File: src/rtl/ecc_scrub_ctrl_if.sv
// Shared memory port between the scrubber (master) and the port arbiter (slave).
// Codewords use bit indices 7:1 to match the Hamming(7,4) position numbering.
interface ecc_scrub_ctrl_if #(
    parameter int ADDR_W = 4
);
    logic              mem_req;
    logic              mem_gnt;
    logic              mem_we;
    logic [ADDR_W-1:0] mem_addr;
    logic [7:1]        mem_wdata;
    logic [7:1]        mem_rdata;
    logic              mem_rvalid;

    modport master (
        output mem_req, mem_we, mem_addr, mem_wdata,
        input  mem_gnt, mem_rdata, mem_rvalid
    );

    modport slave (
        input  mem_req, mem_we, mem_addr, mem_wdata,
        output mem_gnt, mem_rdata, mem_rvalid
    );
endinterface

File: src/rtl/ecc_scrub_ctrl.sv
// Background scrubber for Hamming(7,4) RAM: reads every word, corrects single-bit
// errors by writing back the fixed codeword, and keeps error statistics.
module ecc_scrub_ctrl #(
    parameter int ADDR_W = 4,
    parameter int DEPTH  = 16,
    parameter int CNT_W  = 8
) (
    input  logic              clk,
    input  logic              rst,
    input  logic              start,
    input  logic              abort,
    input  logic              parity_type,
    input  logic              clear_cnt,
    ecc_scrub_ctrl_if.master  mem,
    output logic              busy,
    output logic              done,
    output logic              err_pulse,
    output logic [CNT_W-1:0]  err_count,
    output logic [ADDR_W-1:0] last_err_addr
);
    typedef enum logic [2:0] {
        IDLE, RD_REQ, RD_WAIT, CHECK, WR_REQ, NEXT, DONE
    } state_t;

    localparam logic [ADDR_W-1:0] LAST_ADDR = ADDR_W'(DEPTH - 1);

    state_t            state;
    logic [ADDR_W-1:0] addr;
    logic [7:1]        rd_word;
    logic [7:1]        fix_word;
    logic [2:0]        chk_pos;
    logic              abort_q;

    // pos = {s3,s2,s1}; parity_type folds odd parity into every check.
    function automatic logic [2:0] syndrome(input logic [7:1] c, input logic p);
        return {c[4] ^ c[5] ^ c[6] ^ c[7] ^ p,
                c[2] ^ c[3] ^ c[6] ^ c[7] ^ p,
                c[1] ^ c[3] ^ c[5] ^ c[7] ^ p};
    endfunction

    always_comb begin
        chk_pos  = syndrome(rd_word, parity_type);
        fix_word = rd_word;
        for (int i = 1; i <= 7; i++)
            if (chk_pos == 3'(i)) fix_word[i] = ~rd_word[i];
    end

    always_ff @(posedge clk) begin
        if (rst) begin
            state         <= IDLE;
            addr          <= '0;
            rd_word       <= '0;
            abort_q       <= 1'b0;
            mem.mem_req   <= 1'b0;
            mem.mem_we    <= 1'b0;
            mem.mem_addr  <= '0;
            mem.mem_wdata <= '0;
            busy          <= 1'b0;
            done          <= 1'b0;
            err_pulse     <= 1'b0;
            err_count     <= '0;
            last_err_addr <= '0;
        end else begin
            done      <= 1'b0;
            err_pulse <= 1'b0;
            if (clear_cnt) err_count <= '0;
            if (state != IDLE && abort) abort_q <= 1'b1;

            case (state)
                IDLE: begin
                    abort_q <= 1'b0;
                    if (start) begin
                        addr         <= '0;
                        mem.mem_req  <= 1'b1;
                        mem.mem_we   <= 1'b0;
                        mem.mem_addr <= '0;
                        busy         <= 1'b1;
                        state        <= RD_REQ;
                    end
                end
                RD_REQ: begin
                    if (mem.mem_gnt) begin
                        mem.mem_req <= 1'b0;
                        state       <= RD_WAIT;
                    end
                end
                RD_WAIT: begin
                    // Syndrome is evaluated on the incoming word so err_pulse lines up with CHECK.
                    if (mem.mem_rvalid) begin
                        rd_word   <= mem.mem_rdata;
                        err_pulse <= |syndrome(mem.mem_rdata, parity_type);
                        state     <= CHECK;
                    end
                end
                CHECK: begin
                    if (chk_pos != 3'd0) begin
                        if (!clear_cnt && err_count != '1) err_count <= err_count + 1'b1;
                        last_err_addr <= addr;
                        mem.mem_req   <= 1'b1;
                        mem.mem_we    <= 1'b1;
                        mem.mem_addr  <= addr;
                        mem.mem_wdata <= fix_word;
                        state         <= WR_REQ;
                    end else begin
                        state <= NEXT;
                    end
                end
                WR_REQ: begin
                    if (mem.mem_gnt) begin
                        mem.mem_req <= 1'b0;
                        mem.mem_we  <= 1'b0;
                        state       <= NEXT;
                    end
                end
                NEXT: begin
                    if (abort_q) begin
                        abort_q <= 1'b0;
                        busy    <= 1'b0;
                        state   <= IDLE;
                    end else if (addr == LAST_ADDR) begin
                        done  <= 1'b1;
                        state <= DONE;
                    end else begin
                        addr         <= addr + 1'b1;
                        mem.mem_req  <= 1'b1;
                        mem.mem_we   <= 1'b0;
                        mem.mem_addr <= addr + 1'b1;
                        state        <= RD_REQ;
                    end
                end
                DONE: begin
                    // An abort seen here is dropped: the pass already completed.
                    abort_q <= 1'b0;
                    busy    <= 1'b0;
                    state   <= IDLE;
                end
                default: state <= IDLE;
            endcase
        end
    end
endmodule

File: src/flat_wrapper.sv
// flat-port wrapper written by rule: the top's interface ports become plain ports
module ecc_scrub_ctrl_flat 
#(
    parameter int ADDR_W = 4,
    parameter int DEPTH  = 16,
    parameter int CNT_W  = 8
)
  (clk, rst, start, abort, parity_type, clear_cnt, busy, done, err_pulse, err_count, last_err_addr, mem_mem_req, mem_mem_we, mem_mem_addr, mem_mem_wdata, mem_mem_gnt, mem_mem_rdata, mem_mem_rvalid);
  ecc_scrub_ctrl_if #(.ADDR_W(ADDR_W)) mem_i ();
  input  logic clk;
  input  logic rst;
  input  logic start;
  input  logic abort;
  input  logic parity_type;
  input  logic clear_cnt;
  output logic busy;
  output logic done;
  output logic err_pulse;
  output logic [CNT_W-1:0] err_count;
  output logic [ADDR_W-1:0] last_err_addr;
  output wire logic [$bits(mem_i.mem_req)-1:0] mem_mem_req;
  output wire logic [$bits(mem_i.mem_we)-1:0] mem_mem_we;
  output wire logic [$bits(mem_i.mem_addr)-1:0] mem_mem_addr;
  output wire logic [$bits(mem_i.mem_wdata)-1:0] mem_mem_wdata;
  input wire logic [$bits(mem_i.mem_gnt)-1:0] mem_mem_gnt;
  input wire logic [$bits(mem_i.mem_rdata)-1:0] mem_mem_rdata;
  input wire logic [$bits(mem_i.mem_rvalid)-1:0] mem_mem_rvalid;
  assign mem_mem_req = mem_i.mem_req;
  assign mem_mem_we = mem_i.mem_we;
  assign mem_mem_addr = mem_i.mem_addr;
  assign mem_mem_wdata = mem_i.mem_wdata;
  assign mem_i.mem_gnt = mem_mem_gnt;
  assign mem_i.mem_rdata = mem_mem_rdata;
  assign mem_i.mem_rvalid = mem_mem_rvalid;
  ecc_scrub_ctrl #(.ADDR_W(ADDR_W), .DEPTH(DEPTH), .CNT_W(CNT_W)) u_core (.clk(clk), .rst(rst), .start(start), .abort(abort), .parity_type(parity_type), .clear_cnt(clear_cnt), .mem(mem_i), .busy(busy), .done(done), .err_pulse(err_pulse), .err_count(err_count), .last_err_addr(last_err_addr));
endmodule
File: config.mk
export PLATFORM = ihp-sg13g2
export DESIGN_NAME = ecc_scrub_ctrl_flat
export DESIGN_NICKNAME = d
export VERILOG_FILES = /design/src/rtl/ecc_scrub_ctrl_if.sv /design/src/rtl/ecc_scrub_ctrl.sv /design/src/flat_wrapper.sv
export SDC_FILE = /design/constraint.sdc
export NUM_CORES = 1
export LEC_CHECK = 0
export BUFFER_PORTS_ARGS = -buffer_cell sg13g2_buf_2
export CORE_MARGIN = 25
export CORE_UTILIZATION = 58
export DETAILED_ROUTE_END_ITERATION = 16
export PLACE_DENSITY = 0.81
export SKIP_CTS_REPAIR_TIMING = 1
export SYNTH_ARGS = -nofsm -noshare
export SYNTH_HDL_FRONTEND = slang
export SYNTH_SLANG_ARGS = --single-unit
File: constraint.sdc
create_clock -name clk -period 1.6 [get_ports clk]
set_input_delay 0.24 -clock clk [delete_from_list [all_inputs] [get_ports clk]]
set_output_delay 0.24 -clock clk [all_outputs]
set_load 0.01 [all_outputs]
Yosys cells after proc, flatten, opt, wreduce, memory -nomap -nowiden
Cells that the tools add are included.

cells by class
  reductions and logical operators = 24
  multiplexer cells = 41
  add/sub/neg operators = 2
  bitwise logic cells = 34
  equality and inequality tests = 24

operators with widths
  kind                                            count
  2-to-1 mux 8 bit                                4
  bitwise XOR 1 bit                               24
  == test 3 bit (second input constant)           7
  2-to-1 mux 1 bit                                20
  2-to-1 mux 3 bit                                6
  case mux 3 bit (6 select lines)                 1
  2-to-1 mux 4 bit                                4
  == test 3 x 2 -> 1 bit (second input constant)  4
  != test 2 bit (second input constant)           6
  case mux 4 bit (3 select lines)                 1
  AND reduction 6 bit                             2
  nonzero test 3 bit                              4
  NOT 1 bit                                       10
  OR reduction 3 bit                              3
  adder 8 x 1 -> 8 bit (second input constant)    1
  != test 8 bit (second input constant)           1
  case mux 1 bit (4 select lines)                 2
  case mux 4 bit (2 select lines)                 1
  AND reduction 4 bit                             2
  nonzero test 4 bit                              2
  == test 3 x 1 -> 1 bit (second input constant)  2
  != test 2 x 1 -> 1 bit (second input constant)  3
  AND reduction 5 bit                             1
  adder 4 x 1 -> 4 bit (second input constant)    1
  10 further kinds                                13

word-level totals
  output and inout port bits = 28
  logic and storage cells = 138
  flip-flop bits (word level) = 43

Logic depth before layout (Yosys ltp)
Gate-level depths: netlist of run 1.

  depth in word-level cells = 7
  mapped depth = 8
  mapped depth without buffers = 6

Worst setup path after synthesis of run 1
No wires, ideal clock.

  kind = register to register
  from = register u_core.rd_word[6] (netlist name)
  to = register u_core.last_err_addr[0]
  period minus slack after synthesis = 1.373 ns
  slack = 0.227 ns
  arrival time = 1.247 ns
  cell stages (with the launch flop) = 9
  required time = 1.474 ns
  library setup time = 0.126 ns
  cells stage by stage = dfrbpq_1 -> buf_8 -> xnor2_1 -> nor3_1 -> mux4_1 -> nor3_2 -> buf_2 -> nand2_1 -> a21oi_1

on the way
  longest elaborated chain between the ends = 5
  elaborated cells on any way between the ends = 8
  classes of those cells = 6 x bitwise; 2 x reduce/logical

ends and longest elaborated chain
  item                                                       line                                        RTL
  start: declaration                                         ecc_scrub_ctrl.sv:29                        logic [7:1] rd_word;
  start signal: assignment                                   ecc_scrub_ctrl.sv:90                        rd_word <= mem.mem_rdata;
  bitwise XOR 1 bit, on equally long branches (3 in series)  ecc_scrub_ctrl.sv:37, ecc_scrub_ctrl.sv:36
  nonzero test 3 bit *                                       ecc_scrub_ctrl.sv:96                        if (chk_pos != 3'd0) begin
  AND reduction 2 bit (no source line) *                     --
  end signal: assignment                                     ecc_scrub_ctrl.sv:98                        last_err_addr <= addr;
  end: declaration                                           ecc_scrub_ctrl.sv:19                        output logic [ADDR_W-1:0] last_err_addr

Every way passes the cells marked *; elsewhere a longest branch is shown, timed or not.
A chain may end at the register's enable or synchronous reset.

Worst setup path in the final report of run 1
  from = register u_core.rd_word[2] (netlist name)
  to = register u_core.err_count[5]

on the way
  longest elaborated chain between the ends = 7

ends and longest elaborated chain
  item                             line                  RTL
  bitwise XOR 1 bit (4 in series)  ecc_scrub_ctrl.sv:37  c[2] ^ c[3] ^ c[6] ^ c[7] ^ p,
  nonzero test 3 bit               ecc_scrub_ctrl.sv:96
  2-to-1 mux 8 bit                 ecc_scrub_ctrl.sv:96
  2-to-1 mux 8 bit                 ecc_scrub_ctrl.sv:69  case (state)
  end signal: assignment           ecc_scrub_ctrl.sv:97  if (!clear_cnt && err_count != '1) err_count <= err_count + 1'b1;
  end: declaration                 ecc_scrub_ctrl.sv:18  output logic [CNT_W-1:0] err_count,

No other way between the ends.

==> results of run 1 <==
worst paths after layout:
path / from / endpoint / slack (ns) / depth (start not counted)
setup / recovery: u_core.rd_word[2] / u_core.err_count[5] / 0.10 / 8
hold / removal: rst / u_core.mem.mem_wdata[4] / 0.15 / 2
setup reg to reg: u_core.rd_word[2] / u_core.err_count[5] / 0.10 / 8
hold reg to reg: u_core.mem.mem_we / u_core.mem.mem_we / 0.29 / 2
final cells by class:
type,count,area (sq um)
multi-input combinational,271,2870
fill,403,2250
sequential,43,2110
timing repair buffer,91,762
tie,43,312
clock buffer,9,131
inverter,14,76.2
clock inverter,5,27.2
logic make-up (layout without fill, tap and decap cells):
kind of cell	count (synthesis)	in the layout	share of synthesized area
AOI/OAI and AO/OA	92	92	0.175
xor gates and xnor gates	23	23	0.0640
buffers and inverters	37	119	0.0536
DFF	43	43	0.404
muxes	7	7	0.0397
other	1	43	0.00139
and+or+nand+nor	149	149	0.263
critical path: stages (launching register included):
cell and delay [ns]:
dfrbpq_2 0.22, xor2_1 0.16, buf_2 0.13, nor3_1 0.06, mux4_1 0.26, nor3_2 0.18
buf_8 0.13, nand3_1 0.08, a221oi_1 0.15
per-stage QoR:
stage	total power [mW]	instances	cell area, sq um	setup WS, ns	hold slack [ns]
CTS	2.53	469	6180	0.0252	0.145
finish	2.54	476	6290	0.103	0.154
floorplan	1.92	394	5520	0.227	0.287
global route	2.66	476	6290	-0.0151	0.135
global placement	2.05	455	6020	0.0557	0.285
detailed placement	2.06	455	6020	0.0501	0.284
per-layer routing:
| layer | up-vias | routed length [um] | global-route usage |
|---|---|---|---|
| Metal1 | 1503 | - | - |
| Metal5 | - | 18 | 0 |
| Metal4 | 3 | 439 | 0 |
| Metal2 | 1233 | 5760 | 0.189 |
| Metal3 | 88 | 4550 | 0.103 |
sequential cells by signal, summed over array words and instances, names as in the netlist:
| name | count |
|---|---|
| u_core.busy | 1 |
| u_core.abort_q | 1 |
| u_core.state | 3 |
| u_core.mem.mem_wdata | 7 |
| u_core.mem.mem_req | 1 |
| u_core.addr | 4 |
| u_core.rd_word | 7 |
| u_core.err_count | 8 |
| u_core.mem.mem_we | 1 |
| u_core.done | 1 |
| u_core.mem.mem_addr | 4 |
| u_core.last_err_addr | 4 |
| u_core.err_pulse | 1 |
placed cells by master, fill, tap and decap left out, types with 2 or more instances in the layout:
cell type	instances
a21oi_1	43
a221oi_1	12
a22oi_1	5
and2_1	12
and3_1	3
and4_1	9
buf_1	43
buf_2	47
buf_4	9
dfrbpq_1	41
dfrbpq_2	2
inv_1	19
mux2_1	3
mux4_1	4
nand2_1	35
nand3_1	9
nor2_1	18
nor2b_1	10
nor3_1	29
nor4_1	7
nor4_2	4
o21ai_1	31
or2_1	4
or4_1	2
tiehi	43
xnor2_1	15
xor2_1	8
where the power goes:
| part | total, mW | internal, mW | switching (mW) |
|---|---|---|---|
| Clock | 0.479 | 0.216 | 0.262 |
| Combinational | 0.488 | 0.203 | 0.285 |
| Sequential | 1.57 | 1.54 | 0.0336 |
| Total | 2.54 | 1.95 | 0.581 |
==> impl_results.md, run 1 <==
- Status: finished clean
- Largest net degree at the start of global routing: 9
- CP required: 1.69 ns
- # Taps: 0
- TritonCTS clock tree: done
- Tightest Pin Transition: 0.305 ns
- Drt drc: 0
- Clk buf depth: 2
- Die area: 21000 sq um
- Crit path capture type: register
- Worst skew pair latency: 0.23 ns
- Leakage: 168 nW
- Startpoint Class: register
- Max Fclk: 0.668 GHz
- Synth Cell Area: 5220 sq um
- Final setup TNS: 0 ns
- Share of cells above drive strength 1: 0.141
- Synth top area cells: dfrbpq_1 (40%), a21oi_1 (7.5%), o21ai_1 (5.4%)
- Final Max Tran Viols: 0
- Port bufs: 42
- Post-synth cell types: 32
- Tmin final: 1.50 ns
- Via count: 2827
- Total core area: 8530 sq um
- Detailed router's first-iteration violation count: 341
- Top cells by count, synth: a21oi_1 (43), dfrbpq_1 (43), nand2_1 (35), o21ai_1 (31), nor3_1 (29)
- Hold/Removal Path Class: input pin to register
- GP Congestion: 0.490
- # H-tree levels: 3
- Nets: 488
- Crit path kind: register to register
- Critical-path maximum fanout: 8
- Slew margin rel.: 0.878
- Layout area overhead: 20.5%
- Syn. warnings: 1
- Yosys reg bits: 43
- Main synth FF type: dfrbpq_1
- Tcrit/Tclk final: 0.936
- Register area share after synthesis: 0.404
- CP arrival: 1.59 ns
- Die Wd: 145 um
- Hold Vio Cnt, Final: 0
- N_diodes: 0
- Final WL: 10800 um
- Clock Tree Root: buf_4
- Synth area leader: dfrbpq_1
- DR WL/cell: 22.6 um
- Initial antenna violation count: 0
- Maxcap violations: 0
- Total CTS buffers: 9
- DP Wirelength: 8230 um
- Setup violations, final: 0
- Post-synthesis average cell area: 14.8 sq um
- Pins over their fanout limit: 0
- Height of the die: 145 um
- Initial DRT Pass Iterations: 6
- Drt via density: 5.94
- GRT Overall Usage: 0.0704
- Clk sink count: 43
- Top-area cell type share of the netlist area: 0.404
- Clock Skews: 0.00748 ns
- Routed Antenna Nets: 0
- Clock Pin Slew Worst Setup and Hold Paths: 0.05 ns
- Gate Count Post-Synth: 352
- Vias in the first global route: 2781
- First-pass GRT wire length: 17400 um
- Placement row count: 24
- Pwr dens: 403 nW/um^2
- Grt ovf: 0
- Maximum vdd drop: 6.65 mV
- IO Count: 43
- Fin util: 0.737
- Starting Density: 0.611
No activity file was read; power rests on OpenSTA's default activity.
==> run 2, diff against run 1 <==
--- a/config.mk
+++ b/config.mk
@@ -7,9 +7,9 @@
 export LEC_CHECK = 0
 export BUFFER_PORTS_ARGS = -buffer_cell sg13g2_buf_2
 export CORE_MARGIN = 25
-export CORE_UTILIZATION = 58
+export CORE_UTILIZATION = 55
 export DETAILED_ROUTE_END_ITERATION = 16
-export PLACE_DENSITY = 0.81
+export PLACE_DENSITY = 0.78
 export SKIP_CTS_REPAIR_TIMING = 1
 export SYNTH_ARGS = -nofsm -noshare
 export SYNTH_HDL_FRONTEND = slang
==> run 2 against run 1 <==
Effect of this change: the flow now finishes with violations (negative setup slack); sequential share of layout area about the same; cell area increased by 0.29%; combinational power about the same; die area increased by 3.6%; first-iteration DRC count increased by 5.6%; clock power about the same; setup slack got worse by 0.11 ns; via count increased by 3.6%; cell count decreased by 0.84%; flip-flop and latch count unchanged; critical path depth increased by 1; critical endpoint is now u_core.mem.mem_wdata[7]; largest cell class unchanged.
==> impl_results.md, run 2 (synthesized netlist as in run 1, its figures left out) <==
- Status: finished with violations
- Failing checks: negative setup slack
- CP top delay family: buffers and inverters
- Pins over their fanout limit: 0 (unchanged)
- Placement row count: 25 (+4.2%)
- Post-route insts no fill: 472 (-0.84%)
- Tmin final: 1.60 ns (+0.105 ns)
- Die area: 21700 sq um (+3.6%)
- Initial DRT Pass Iterations: 4 (-2)
- Maximum vdd drop: 5.78 mV (-13%)
- Commonest cells after routing, fill and taps aside: buf_2 (47), a21oi_1 (43), tiehi (43)
- TritonCTS clock tree: done
- Die Wd: 147 um (+1.8%)
- DP Wirelength: 8550 um (+3.9%)
- Most flops, register: u_core.err_count
- N_diodes: 0 (unchanged)
- Metal2 wire length: 5780 um (+0.28%)
- Drt via density: 6.21 (+4.5%)
- First-pass GRT wire length: 17500 um (+0.74%)
- Grt ovf: 0 (unchanged)
- Via count: 2930 (+3.6%)
- Hold Vio Cnt, Final: 0 (unchanged)
- Biggest regs: u_core.err_count: 8 flops, u_core.mem.mem_wdata: 7 flops, u_core.rd_word: 7 flops
- Pwr dens: 404 nW/um^2 (+0.26%)
- DR WL/cell: 23.9 um (+5.8%)
- Critical-path cell list: xor2_1 -> buf_1 -> nor3_2 -> mux4_1 -> nor3_2 -> buf_8 -> buf_1 -> o21ai_1 -> a21oi_1
- # H-tree levels: 3 (unchanged)
- Seq pwr share: 0.620 (about the same)
- Clock Skews: 0.00981 ns (+0.00233 ns)
- Crit path capture type: register
- Setup violations, final: 2 (+2)
- CP required: 1.71 ns (+0.02 ns)
- Nets: 484 (-0.82%)
- Total CTS buffers: 9 (unchanged)
- NetSw: 594 uW (+2.3%)
- GRT Overall Usage: 0.0703 (-0.000150)
- Port bufs: 42 (unchanged)
- Starting Density: 0.572 (-0.0390)
- Routed Antenna Nets: 0 (unchanged)
- Hold/Removal Path Class: input pin to register
- Pre-CTS setup slack: 0.0385 ns (-0.0116 ns)
- Max FFs per register: 8 (unchanged)
- GP Congestion: 0.535 (+9.2%)
- Share of cells above drive strength 1: 0.157 (+0.0160)
- # Taps: 0 (unchanged)
- Largest net degree at the start of global routing: 9 (unchanged)
- Vias in the first global route: 2811 (+1.1%)
- Height of the die: 147 um (+1.8%)
- Clock Pin Slew Worst Setup and Hold Paths: 0.05 ns (about the same)
- Dpl cells: 452 (-0.66%)
- Clock power frac: 0.189 (about the same)
- Initial antenna violation count: 0 (unchanged)
- Fin util: 0.692 (-0.0451)
- Layout area overhead: 20.9%
- Slowest-stage cell, CP: xor2_1
- Internal: 1.96 mW (about the same)
- Buffer and inverter count on the worst path: 3 (+1)
- Final setup TNS: -0.00372 ns (-0.00372 ns)
- Detailed router's first-iteration violation count: 360 (+5.6%)
- CP arrival: 1.71 ns (+0.12 ns)
- Critical-path maximum fanout: 8 (unchanged)
- Routed length on Metal4: 486 um (+11%)
- Metal3 Routed Length: 5030 um (+11%)
- Clk sink count: 43 (unchanged)
- Sw frac: 0.233 (+0.00408)
- Worst setup margin: -0.00215 ns (-0.105 ns)
- Tot Pwr: 2.55 mW (+0.55%)
- Worst skew pair latency: 0.24 ns (about the same)
- Tcrit/Tclk final: 1.00 (+0.0657)
- Clock Tree Root: buf_4
- Max Fclk: 0.624 GHz (-6.6%)
- Leakage: 202 nW (+20%)
- Crit path kind: register to register
- Tightest Pin Transition: 0.364 ns (+0.0591 ns)
- Maxcap violations: 0 (unchanged)
- Final Max Tran Viols: 0 (unchanged)
- Most common cell after layout, fill and taps aside: buf_2
- IO Count: 43 (unchanged)
- Total core area: 9120 sq um (+6.8%)
- Final WL: 11300 um (+4.9%)
- Startpoint Class: register
- Slew margin rel.: 0.855 (-0.0236)
- Largest stage delay, worst path: 0.31 ns (+0.05 ns)
- Drt drc: 0 (unchanged)
- Logic pwr share: 0.191 (-0.002)
- Clk buf depth: 2 (unchanged)
-- run 2: final timing paths --
| check | slack [ns] | cells after the start | from | endpoint |
|---|---|---|---|---|
| max | -0.002 | 9 | u_core.rd_word[6] | u_core.mem.mem_wdata[7] |
| min | 0.19 | 3 | mem_mem_rdata[6] | u_core.rd_word[7] |
| max reg2reg | -0.002 | 9 | u_core.rd_word[6] | u_core.mem.mem_wdata[7] |
| min reg2reg | 0.29 | 2 | u_core.mem.mem_we | u_core.mem.mem_we |
-- run 2: power by group through the flow --
stage | logic, mW | registers (mW) | clock network [mW]
3_5_place_dp | 0.466 | 1.60 | 0
5_1_grt | 0.537 | 1.58 | 0.547
2_1_floorplan | 0.331 | 1.59 | 0
4_1_cts | 0.469 | 1.58 | 0.498
6_report | 0.487 | 1.58 | 0.482
3_3_place_gp | 0.454 | 1.60 | 0
-- run 2: per-layer routing --
metal / global-route usage / up-vias / share of wire
Metal1: - / 1496 / -
Metal2: 0.181 / 1329 / 0.51
Metal3: 0.108 / 105 / 0.45
Metal4: 0 / 0 / 0.043
Metal5: 0 / - / 0
-- run 2: layout make-up --
type                            instances  area, sq um
Tie cell                               43          312
Multi-Input combinational cell        271         2890
Timing Repair Buffer                   87          749
Sequential cell                        43         2110
Inverter                               14         79.8
Clock buffer                            9          131
Fill cell                             460         2810
Clock inverter                          5         27.2
-- run 2: metrics by stage --
stage	hold slack (ns)	instance area, sq um
6_report	0.186	6310
5_1_grt	0.160	6310
4_1_cts	0.172	6180
3_5_place_dp	0.277	6020
3_3_place_gp	0.276	6020
2_1_floorplan	0.287	5520
-- run 2: worst min-delay path: stages --
cell and delay [ns]:
buf_2 0.06, nand2_1 0.03, a21oi_1 0.05
